[src/rtl/apu_pkg.sv]
// Shared APU definitions: power-sequencer state encoding and NR52 layout constants.
package apu_pkg;

   // Upper bound on channels any APU instance may control
   localparam int unsigned APU_MAX_CHANNELS = 8;

   // Bit position of the master power-enable within NR52
   localparam int unsigned NR52_MASTER_BIT = 7;

   // Power sequencer states
   typedef enum logic [1:0] {
      PWR_OFF,
      PWR_UP,
      PWR_ON,
      PWR_CLEAR
   } pwr_state_t;

endpackage

[src/rtl/apu_chan_status.sv]
// Per-channel active-status flops.
// A trigger sets a bit and a stop clears it, with the trigger winning on a tie.
// The synchronous clear overrides both, and enable gates all set/stop updates.
// Ports:
//   clock, reset  - system clock, asynchronous active-high reset
//   enable        - accept trigger/stop updates this cycle
//   clear         - synchronously zero all status bits
//   trigger, stop - per-channel set / clear pulses
//   status        - registered channel-active bits
module apu_chan_status #(
   parameter int unsigned WIDTH = 4
) (
   input  logic             clock,
   input  logic             reset,
   input  logic             enable,
   input  logic             clear,
   input  logic [WIDTH-1:0] trigger,
   input  logic [WIDTH-1:0] stop,
   output logic [WIDTH-1:0] status
);

   // Status register; the trigger term is ORed in after the stop mask so a trigger beats a same-cycle stop
   always_ff @(posedge clock or posedge reset) begin
      if (reset) begin
         status <= '0;
      end else if (clear) begin
         status <= '0;
      end else if (enable) begin
         status <= (status & ~stop) | trigger;
      end
   end

endmodule

[src/rtl/apu_power_seq.sv]
// APU power sequencer.
// Tracks the NR52 master enable and, on power-up, drives timed per-channel reset pulses.
// On power-down it drives a timed register-file clear. Register writes are gated
// while the APU is unpowered, and the per-channel active bits are maintained here.
// Ports:
//   clock, reset        - system clock, asynchronous active-high reset
//   pwr_wr, pwr_wdata   - write strobe / value for the master-enable bit
//   chan_trigger        - per-channel trigger pulses
//   chan_stop           - per-channel stop pulses
//   chan_reset          - per-channel reset, held RESET_CYCLES after power-up
//   regs_clear          - register-file clear, held CLEAR_CYCLES after power-down
//   write_allow         - non-NR52 register writes permitted
//   powered             - master-enable readback
//   status              - channel-active readback
module apu_power_seq
   import apu_pkg::*;
#(
   parameter int unsigned NUM_CHANNELS = 4,
   parameter int unsigned RESET_CYCLES = 1,
   parameter int unsigned CLEAR_CYCLES = 2
) (
   input  logic                    clock,
   input  logic                    reset,
   input  logic                    pwr_wr,
   input  logic                    pwr_wdata,
   input  logic [NUM_CHANNELS-1:0] chan_trigger,
   input  logic [NUM_CHANNELS-1:0] chan_stop,
   output logic [NUM_CHANNELS-1:0] chan_reset,
   output logic                    regs_clear,
   output logic                    write_allow,
   output logic                    powered,
   output logic [NUM_CHANNELS-1:0] status
);

   localparam int unsigned MAX_CYCLES = (RESET_CYCLES > CLEAR_CYCLES) ? RESET_CYCLES : CLEAR_CYCLES;
   localparam int unsigned CNT_W      = $clog2(MAX_CYCLES + 1);
   localparam logic [CNT_W-1:0] RST_LOAD = CNT_W'(RESET_CYCLES - 1);
   localparam logic [CNT_W-1:0] CLR_LOAD = CNT_W'(CLEAR_CYCLES - 1);

   pwr_state_t       state, state_nxt;
   logic [CNT_W-1:0] counter, counter_nxt;
   logic             pending_on, pending_nxt;
   logic             pend_eff;
   logic             wr_on, wr_off;
   logic             status_enable, status_clear;

   assign wr_on  = pwr_wr &  pwr_wdata;
   assign wr_off = pwr_wr & ~pwr_wdata;

   // State, counter and output registers; outputs are decoded from the next state so they align with it
   always_ff @(posedge clock or posedge reset) begin
      if (reset) begin
         state       <= PWR_OFF;
         counter     <= '0;
         pending_on  <= 1'b0;
         chan_reset  <= '0;
         regs_clear  <= 1'b0;
         write_allow <= 1'b0;
         powered     <= 1'b0;
      end else begin
         state       <= state_nxt;
         counter     <= counter_nxt;
         pending_on  <= pending_nxt;
         chan_reset  <= (state_nxt == PWR_UP) ? '1 : '0;
         regs_clear  <= (state_nxt == PWR_CLEAR);
         write_allow <= (state_nxt == PWR_ON);
         powered     <= (state_nxt == PWR_UP) || (state_nxt == PWR_ON);
      end
   end

   // Next-state logic; the counter only counts down and is reloaded on state entry
   always_comb begin
      state_nxt   = state;
      counter_nxt = (counter != '0) ? counter - CNT_W'(1) : counter;
      pending_nxt = pending_on;
      pend_eff    = pending_on;

      case (state)
         PWR_OFF: begin
            if (wr_on) begin
               state_nxt   = PWR_UP;
               counter_nxt = RST_LOAD;
            end
         end
         PWR_UP: begin
            if (wr_off) begin
               state_nxt   = PWR_CLEAR;
               counter_nxt = CLR_LOAD;
               pending_nxt = 1'b0;
            end else if (counter == '0) begin
               state_nxt = PWR_ON;
            end
         end
         PWR_ON: begin
            if (wr_off) begin
               state_nxt   = PWR_CLEAR;
               counter_nxt = CLR_LOAD;
               pending_nxt = 1'b0;
            end
         end
         PWR_CLEAR: begin
            // A write in the final clear cycle still decides where the sequencer goes next
            pend_eff    = pwr_wr ? pwr_wdata : pending_on;
            pending_nxt = pend_eff;
            if (counter == '0) begin
               pending_nxt = 1'b0;
               if (pend_eff) begin
                  state_nxt   = PWR_UP;
                  counter_nxt = RST_LOAD;
               end else begin
                  state_nxt = PWR_OFF;
               end
            end
         end
         default: begin
            state_nxt = PWR_OFF;
         end
      endcase
   end

   // Channel updates are only honoured while fully on; leaving ON wipes status on the same edge
   assign status_enable = (state == PWR_ON);
   assign status_clear  = (state_nxt != PWR_ON);

   apu_chan_status #(
      .WIDTH (NUM_CHANNELS)
   ) u_chan_status (
      .clock   (clock),
      .reset   (reset),
      .enable  (status_enable),
      .clear   (status_clear),
      .trigger (chan_trigger),
      .stop    (chan_stop),
      .status  (status)
   );

endmodule

[config.mk]
export PLATFORM = ihp-sg13g2
export DESIGN_NAME = apu_power_seq
export DESIGN_NICKNAME = d
export VERILOG_FILES = /design/src/rtl/apu_pkg.sv /design/src/rtl/apu_chan_status.sv /design/src/rtl/apu_power_seq.sv
export SDC_FILE = /design/constraint.sdc
export NUM_CORES = 1
export LEC_CHECK = 0
export ABC_CLOCK_PERIOD_IN_PS = 1000
export BUFFER_PORTS_ARGS = -buffer_cell sg13g2_buf_2
export CELL_PAD_IN_SITES_DETAIL_PLACEMENT = 1
export CELL_PAD_IN_SITES_GLOBAL_PLACEMENT = 1
export CORE_AREA = 24 24 87 90
export CTS_CLUSTER_SIZE = 5
export DETAILED_ROUTE_END_ITERATION = 7
export DIE_AREA = 0 0 111 114
export PLACE_DENSITY = 0.65
export SLEW_MARGIN = 10
export SYNTH_ARGS = -nofsm -noshare
export SYNTH_HDL_FRONTEND = slang
export SYNTH_SLANG_ARGS = --single-unit
[constraint.sdc]
create_clock -name clock -period 1 [get_ports clock]
set_input_delay 0.05 -clock clock [delete_from_list [all_inputs] [get_ports clock]]
set_output_delay 0.05 -clock clock [all_outputs]
set_load 0.02 [all_outputs]
==> results of run 1 <==
[critical path, delay by kind of cell, from the launching register on]
family	cells	cell delay, ps
AO/OA/AOI/OAI	2	210
flip-flops	1	220
multiplexers	1	190
AND/OR/NAND/NOR	1	140
[metrics by stage]
step           total power, W  utilization [%]  hold WS, ps  instances
2_1_floorplan         0.00158                -          129         79
3_3_place_gp          0.00174             37.7          247        100
3_5_place_dp          0.00175             37.7          256        100
4_1_cts               0.00192             38.5         62.8        104
5_1_grt               0.00203             38.6         59.8        104
6_report              0.00190             38.6         76.0        104
[final timing paths]
| kind | from | end | slack [ps] | cells after the start |
|---|---|---|---|---|
| max in group asynchronous | reset | write_allow$_DFF_PP0_ | 590 | 3 |
| min | chan_trigger[0] | u_chan_status.status[0]$_DFFE_PP0P_ | 80 | 3 |
| max reg2reg | counter[0]$_DFF_PP0_ | chan_reset[2]$_DFF_PP0_ | 120 | 4 |
| min in group asynchronous | reset | pending_on$_DFFE_PP0P_ | 200 | 2 |
| max | counter[0]$_DFF_PP0_ | chan_reset[2]$_DFF_PP0_ | 120 | 4 |
| min reg2reg | counter[0]$_DFF_PP0_ | counter[1]$_DFF_PP0_ | 320 | 2 |
[flip-flops by register name, indices dropped and copies added (netlist names)]
name	cells
u_chan_status.status	4
counter	2
state	2
chan_reset	1
pending_on	1
powered	1
regs_clear	1
write_allow	1
[cells by family after synthesis]
logic type / after synthesis / synth area share, %
buf+inv: 12 / 9.61
flops: 13 / 49.6
compound gates: 17 / 14.1
mux: 1 / 1.41
simple gates: 34 / 23.0
xor+xnor: 2 / 2.26
[synth_stat cells, drive strengths merged (2+ instances only)]
master and number:
dfrbpq 13, nand3 2, o21ai 5, a21o 3, nand2b 2, buf 6
a21oi 2, nand2 8, nor2 9, a22oi 6, nor2b 4, nor3 5
inv 6
[routing by layer]
layer	vias up	global-route usage (%)
Metal2	280	8.21
Metal5	-	0
Metal1	326	-
Metal4	0	0
Metal3	6	4.40
[power by group through the flow]
stage	Combinational, W	Sequential [W]	Clock (W)
floorplan	0.000492	0.00109	0
global placement	0.000687	0.00105	0
detailed placement	0.000697	0.00105	0
CTS	0.000699	0.00104	0.000182
global route	0.000774	0.00105	0.000200
finish	0.000689	0.00104	0.000169
[layout make-up]
class	count	area [sq um]	area share [%]
clock buffer	3	27.2	1.85
sequential	13	639	43.5
inverter	6	32.7	2.22
multi-input combinational	54	524	35.7
timing repair buffer	27	240	16.3
clock inverter	1	5.44	0.371
[timing repair]
action / CTS / global route
setup buffers: 0 / 0
resized for setup: 0 / 1
endpoints found under the setup margin: 0 / 1
==> impl_metrics.tcl, run 1 <==
set metrics [dict create \
    status "finished, final reports clean" \
    overflow 0 \
    cp_data_arrival_time_ps 940 \
    fmax_mhz 1140 \
    period_share_pct 88.0 \
    die_x_microns 111 \
    syn_to_final_growth_pct 14.3 \
    antenna_found_initial 0 \
    core_sq_mm 0.00380 \
    nets 117 \
    post-place-ws_ps 101 \
    syn_inst 79 \
    switching_share_pct 30.9 \
    gp_congestion 0.535 \
    intPower_w 0.00131 \
    tritoncts "built" \
    clk_pin_slew_ps 80 \
    grt.total_usage_pct 3.02 \
    fin_skew_ps 4.89 \
    wl_mm 2.64 \
    cts.hold.buffers_added 0 \
    place.port_buffers 22 \
    grt_pass1_vias 635 \
    yosysTopAreaCell "dfrbpq_1" \
    drt-metal2-wl_mm 1.51 \
    final_common_cell "buf_2" \
    num_rows 16 \
    avgSynthCellArea_sq_um 16.3 \
    min_path_type "input port to register" \
    post-dp-hpwl_mm 2.17 \
    htreeDepth 1 \
    synth_area_sq_mm 0.00128 \
    maxCapViolCount 0 \
    max_stage_delay_ps 220 \
    cpMaxStageDelayCell "dfrbpq_1" \
    start_kind "register" \
    cts_made_buffers 3 \
    power.switching_w 0.000586 \
    cp_data_required_time_ps 1060 \
    crit_path_end_kind "register" \
    ys_warn_count 1 \
    clkPwrFrac_pct 8.9 \
    firstDrtPassIters 4 \
    path_max_fanout 6 \
    ys_ff_latch 13 \
    setup_ws_ps 120 \
    combPwrFrac_pct 36.3 \
    hold_viol 0 \
    worst_pin_slew_ps 202 \
    ir_worst_vdd_mv 14.0 \
    ys.flop_type "dfrbpq_1" \
    slew_headroom_pct 92.0 \
    routed.top_layer "Metal4" \
    grt_setup_unrepaired "false" \
    seqPwrFrac_pct 54.8 \
    die_area_sq_mm 0.0127 \
    period_needed_ps 880 \
    grt_max_degree 9 \
    tns_ps 0 \
    mostFrequentLayoutCells "buf_2, dfrbpq_1, nor2_1, nand2_1, inv_1" \
    yosysTopAreaCellShare_pct 49.6 \
    drv_fanout 0 \
    ant_nets 0 \
    syn-num-nets 91 \
    clk_path_buf_depth 2 \
    dr_total_vias 612 \
    antennaDiodeCount 0 \
    synth_cell_types 26 \
    dr.first_iter.drc_count 47 \
    p_per_area_mw_per_mm2 1290 \
    crit_chain "nor2_2 > mux2_1 > o21ai_1 > a21o_1" \
    critPathKind "register to register" \
    ios 23 \
    finalSetupViolCount 0 \
    nFillCells 292 \
    yosys-top-cells-area "dfrbpq_1, a22oi_1, nand2_1" \
    drive_gt1_share_pct 30.8 \
    wire_per_inst_microns 25.4 \
    yosysSeqAreaShare_pct 49.6 \
    insertion_delay_ps 170 \
    grt_pass1_wl_mm 4.14 \
    drc_errors 0 \
    wl_metal4_microns 27 \
    die_y_microns 114 \
    power_leakage_nw 140 \
    drv_slew 0 \
    fin_area_sq_mm 0.00147 \
    cts_sinks 13 \
    route.metal3.wl_mm 1.11 \
    clockRootBuffer "buf_2" \
    place_area_sq_mm 0.00143 \
    start_util_pct 33.8 \
    detail_route.vias_per_cell 5.88 \
    taps 0 \
]
(Power assumes the default switching activity.)
==> inputs of run 2 (changes only) <==
--- a/config.mk
+++ b/config.mk
@@ -10,10 +10,11 @@
 export CELL_PAD_IN_SITES_DETAIL_PLACEMENT = 1
 export CELL_PAD_IN_SITES_GLOBAL_PLACEMENT = 1
 export CORE_AREA = 24 24 87 90
+export CTS_BUF_LIST = sg13g2_buf_4
 export CTS_CLUSTER_SIZE = 5
 export DETAILED_ROUTE_END_ITERATION = 7
 export DIE_AREA = 0 0 111 114
-export PLACE_DENSITY = 0.65
+export PLACE_DENSITY = 0.71
 export SLEW_MARGIN = 10
 export SYNTH_ARGS = -nofsm -noshare
 export SYNTH_HDL_FRONTEND = slang
==> run 2 against run 1 <==
Compared with the run above: combinational power increased by 2%; wire length decreased by 2.9%; utilization grew 0.67 points; sequential cell count is the same; non-clock buffer count grew 1; sequential share of layout area down 0.86 points.
==> impl_metrics.tcl, run 2 (synthesis gave the netlist of run 1 again) <==
set metrics [dict create \
    combPwrFrac_pct 35.6 \
    antennaDiodeCount 0 \
    drive_gt1_share_pct 31.4 \
    worst_pin_slew_ps 203 \
    largest_register "u_chan_status.status" \
    intPower_w 0.00138 \
    tritoncts "built" \
    largestRegisters "u_chan_status.status (4), counter (2), state (2)" \
    grt_max_degree 9 \
    detail_route.vias_per_cell 5.90 \
    clk_path_buf_depth 2 \
    seqPwrFrac_pct 52.8 \
    overflow 0 \
    crit_path_end_kind "register" \
    status "finished, final reports clean" \
    period_needed_ps 934 \
    hold_viol 0 \
    gp_congestion 0.521 \
    cts.hold.buffers_added 0 \
    core_sq_mm 0.00380 \
    switching_share_pct 30.4 \
    period_share_pct 93.4 \
    finalSetupViolCount 0 \
    die_area_sq_mm 0.0127 \
    antenna_found_initial 0 \
    die_y_microns 114 \
    clk_pin_slew_ps 50 \
    utilization_pct 39.3 \
    cp_data_required_time_ps 1060 \
    critPathKind "register to register" \
    cts_made_buffers 3 \
    grt_setup_unrepaired "false" \
    dr_total_vias 620 \
    power_leakage_nw 142 \
    clockRootBuffer "buf_4" \
    htreeDepth 1 \
    power.switching_w 0.000600 \
    cts_sinks 13 \
    ant_nets 0 \
    start_kind "register" \
    clkPwrFrac_pct 11.5 \
    start_util_pct 33.8 \
    grt_pass1_wl_mm 4.22 \
    slew_headroom_pct 91.9 \
    num_rows 16 \
    grt_pass1_vias 666 \
    fin_skew_ps 2.70 \
    cp_data_arrival_time_ps 990 \
    path_max_fanout 8 \
    post-dp-hpwl_mm 2.13 \
    wl_mm 2.57 \
    die_x_microns 111 \
    insertion_delay_ps 170 \
    ir_worst_vdd_mv 3.46 \
    mostFrequentLayoutCells "buf_2, dfrbpq_1, nor2_1, nand2_1, inv_1" \
    wire_per_inst_microns 24.4 \
    place.port_buffers 22 \
    nets 118 \
    drv_fanout 0 \
    syn_to_final_growth_pct 16.2 \
    firstDrtPassIters 3 \
    maxCapViolCount 0 \
    whs_ps 66.5 \
    min_path_type "input port to register" \
    final_common_cell "buf_2" \
    drc_errors 0 \
    taps 0 \
    p_per_area_mw_per_mm2 1320 \
    fmax_mhz 1070 \
    tns_ps 0 \
    largest_reg_flops 4 \
    dr.first_iter.drc_count 19 \
    grt.total_usage_pct 3.05 \
    drv_slew 0 \
    ios 23 \
]
[run 2: worst max-delay path: stages, from the launching register on]
cell and delay (ps):
dfrbpq_1 270, buf_2 150, nand2_1 70, mux2_1 120, o21ai_1 90, a21o_1 120
[run 2: final cells by class]
class	instances	area, sq um
fill	278	2310
sequential	13	637
multi-input combinational	54	524
timing repair buffer	28	250
clock buffer	3	43.5
inverter	6	32.7
clock inverter	1	5.44
[run 2: per-layer routing]
metal,wire (microns),GRT usage [%]
Metal2,1300,7.48
Metal3,1230,5.03
Metal4,30,0
Metal5,0,0
[run 2: final timing paths]
kind | startpoint | end | slack, ps | cells after the start
min in group asynchronous | reset | u_chan_status.status[1]$_DFFE_PP0P_ | 180 | 2
max in group asynchronous | reset | counter[1]$_DFF_PP0_ | 610 | 3
worst max register to register | state[1]$_DFF_PP0_ | chan_reset[2]$_DFF_PP0_ | 70 | 5
worst min-delay path | chan_trigger[1] | u_chan_status.status[1]$_DFFE_PP0P_ | 70 | 3
worst min register to register | counter[0]$_DFF_PP0_ | counter[1]$_DFF_PP0_ | 310 | 2
worst max-delay path | state[1]$_DFF_PP0_ | chan_reset[2]$_DFF_PP0_ | 70 | 5
[run 2: stage by stage]
stage          cells  setup slack, ps  total power, W  cell area [sq um]
4_1_cts          105             67.0         0.00199               1490
3_5_place_dp     101             82.7         0.00177               1440
2_1_floorplan     79              230         0.00158               1280
5_1_grt          105             10.9         0.00211               1490
3_3_place_gp     101              128         0.00175               1440
6_report         105             66.3         0.00198               1490
[run 2: power groups by stage]
stage	clock network, W	registers, W	logic [W]
floorplan	0	0.00109	0.000492
global placement	0	0.00105	0.000699
detailed placement	0	0.00105	0.000711
CTS	0.000231	0.00104	0.000714
global route	0.000250	0.00106	0.000799
finish	0.000228	0.00104	0.000704
[run 2: what timing repair did]
item	CTS	global route
resized for setup	0	1
setup buffers	0	0
setup endpoints to repair	0	3
==> inputs of run 3 (changes only) <==
--- a/config.mk
+++ b/config.mk
@@ -9,11 +9,11 @@
 export BUFFER_PORTS_ARGS = -buffer_cell sg13g2_buf_2
 export CELL_PAD_IN_SITES_DETAIL_PLACEMENT = 1
 export CELL_PAD_IN_SITES_GLOBAL_PLACEMENT = 1
-export CORE_AREA = 24 24 87 90
+export CORE_AREA = 18 18 81 84
 export CTS_BUF_LIST = sg13g2_buf_4
 export CTS_CLUSTER_SIZE = 5
 export DETAILED_ROUTE_END_ITERATION = 7
-export DIE_AREA = 0 0 111 114
+export DIE_AREA = 0 0 99 102
 export PLACE_DENSITY = 0.71
 export SLEW_MARGIN = 10
 export SYNTH_ARGS = -nofsm -noshare
==> run 3 against run 2 <==
Compared with the run above: register-to-register slack improved by 20 ps; combinational power rose by 2%; sequential share of layout area is 0.21 points lower; sequential cell count stayed put; largest cell class unchanged; wire length increased by 3.2%; utilization fell by 1.8 points; non-clock buffer count did not move; clock power barely moved; clock-buffer cell count stayed put; critical path depth unchanged; first-iteration DRC count increased to 3.5 times the previous value; clock skew is 2.4 ps higher.
==> impl_metrics.tcl, run 3 (synthesis gave the netlist of run 1 again) <==
set metrics [dict create \
    dr.first_iter.drc_count 67 \
    fin_total_pwr_w 0.00198 \
    period_needed_ps 918 \
    drv_slew 0 \
    place.port_buffers 22 \
    power_leakage_nw 153 \
    ir_worst_vdd_mv 7.65 \
    wl_mm 2.65 \
    mostFrequentLayoutCells "buf_2, dfrbpq_1, nor2_1, nand2_1, inv_1" \
    grt_pass1_vias 625 \
    insertion_delay_ps 180 \
    cp-endpoint "state[0]$_DFF_PP0_" \
    num_rows 17 \
    grt.total_usage_pct 3.74 \
    ios 23 \
    largestRegisters "u_chan_status.status (4), counter (2), state (2)" \
    finalSetupViolCount 0 \
    hold_viol 0 \
    antenna_found_initial 0 \
    tritoncts "built" \
    ant_nets 0 \
    clk_path_buf_depth 2 \
    clk_pin_slew_ps 50 \
    taps 0 \
    p_per_area_mw_per_mm2 1320 \
    whs_ps 70.6 \
    grt_pass1_wl_mm 4.10 \
    post-dp-hpwl_mm 2.07 \
    min_path_type "input port to register" \
    die_y_microns 102 \
    firstDrtPassIters 2 \
    r2r_cells 5 \
    die_x_microns 99 \
    largest_reg_flops 4 \
    grt_max_degree 9 \
    final_common_cell "buf_2" \
    path_max_fanout 7 \
    fin_skew_ps 5.10 \
    r2r_end "state[0]$_DFF_PP0_" \
    critPathKind "register to register" \
    htreeDepth 1 \
    cts_made_buffers 3 \
    combPwrFrac_pct 36.0 \
    rrSetupSlack_ps 80 \
    drc_errors 0 \
    nets 118 \
    switching_share_pct 30.5 \
    start_kind "register" \
    status "finished, final reports clean" \
    drv_fanout 0 \
    drive_gt1_share_pct 29.5 \
    period_share_pct 91.8 \
    detail_route.vias_per_cell 5.77 \
    cp_data_required_time_ps 1060 \
    clockRootBuffer "buf_4" \
    post_cts_resized 0 \
    rr_startpoint "state[1]$_DFF_PP0_" \
    grt_setup_unrepaired "false" \
    start_util_pct 32.0 \
    tns_ps 0 \
    cts_setup_buffers 0 \
    cp_data_arrival_time_ps 980 \
    intPower_w 0.00138 \
    maxCapViolCount 0 \
    wire_per_inst_microns 25.2 \
    seqPwrFrac_pct 52.6 \
    clkPwrFrac_pct 11.4 \
    crit_start "state[1]$_DFF_PP0_" \
    gp_congestion 0.439 \
    antennaDiodeCount 0 \
    syn_to_final_growth_pct 16.8 \
    die_area_sq_mm 0.0101 \
    dr_total_vias 606 \
    power.switching_w 0.000605 \
    worst_pin_slew_ps 195 \
    crit_path_end_kind "register" \
    overflow 0 \
    fmax_mhz 1090 \
    largest_register "u_chan_status.status" \
    cts.hold.buffers_added 0 \
    core_sq_mm 0.00401 \
    cts_sinks 13 \
    slew_headroom_pct 92.2 \
]
==> run 3: routing by layer <==
metal   up-vias  wire length (microns)  global-route usage (%)
Metal2      276                   1430                    9.26
Metal1      328                      -                       -
Metal4        0                      4                       0
Metal3        2                   1210                    6.02
Metal5        -                      0                       0
==> run 3: worst max-delay path, stage by stage (launching register included) <==
cell      delay [ps]
dfrbpq_1         260
buf_1            180
inv_1             80
o21ai_1          130
a221oi_1         110
inv_1             50
==> run 3: how the worst min path moves through the flow <==
stage	slack (ps)	endpoint	from	cells past startpoint
after detailed placement	260	u_chan_status.status[0]$_DFFE_PP0P_	chan_trigger[0]	3
final	70	u_chan_status.status[1]$_DFFE_PP0P_	chan_trigger[1]	3
after CTS	70	u_chan_status.status[1]$_DFFE_PP0P_	chan_trigger[1]	3
after floorplan	130	counter[0]$_DFF_PP0_	pwr_wdata	1
after global placement	260	u_chan_status.status[2]$_DFFE_PP0P_	chan_trigger[2]	3
after global routing	70	u_chan_status.status[1]$_DFFE_PP0P_	chan_trigger[1]	3
==> run 3: area by class of cell <==
type	count	area, sq um
clock buffers	3	43.5
clock inverters	1	5.44
fillers	302	2510
inverters	6	32.7
multi-input cells	54	524
flip-flops and latches	13	637
repair buffers	28	258
==> run 3: power groups by stage <==
stage	registers, W	clock network (W)	logic, W
2_1_floorplan	0.00109	0	0.000492
3_3_place_gp	0.00105	0	0.000682
3_5_place_dp	0.00105	0	0.000696
4_1_cts	0.00104	0.000237	0.000702
5_1_grt	0.00106	0.000257	0.000800
6_report	0.00104	0.000226	0.000715
==> run 3: through the flow <==
| step | setup slack, ps | instances | utilization [%] | instance area (sq um) |
|---|---|---|---|---|
| finish | 82.3 | 105 | 37.4 | 1500 |
| global route | 10.0 | 105 | 37.4 | 1500 |
| CTS | 89.5 | 104 | 37.1 | 1490 |
| detailed placement | 108 | 100 | 35.8 | 1440 |
| global placement | 130 | 100 | 35.8 | 1440 |
| floorplan | 230 | 79 | - | 1280 |
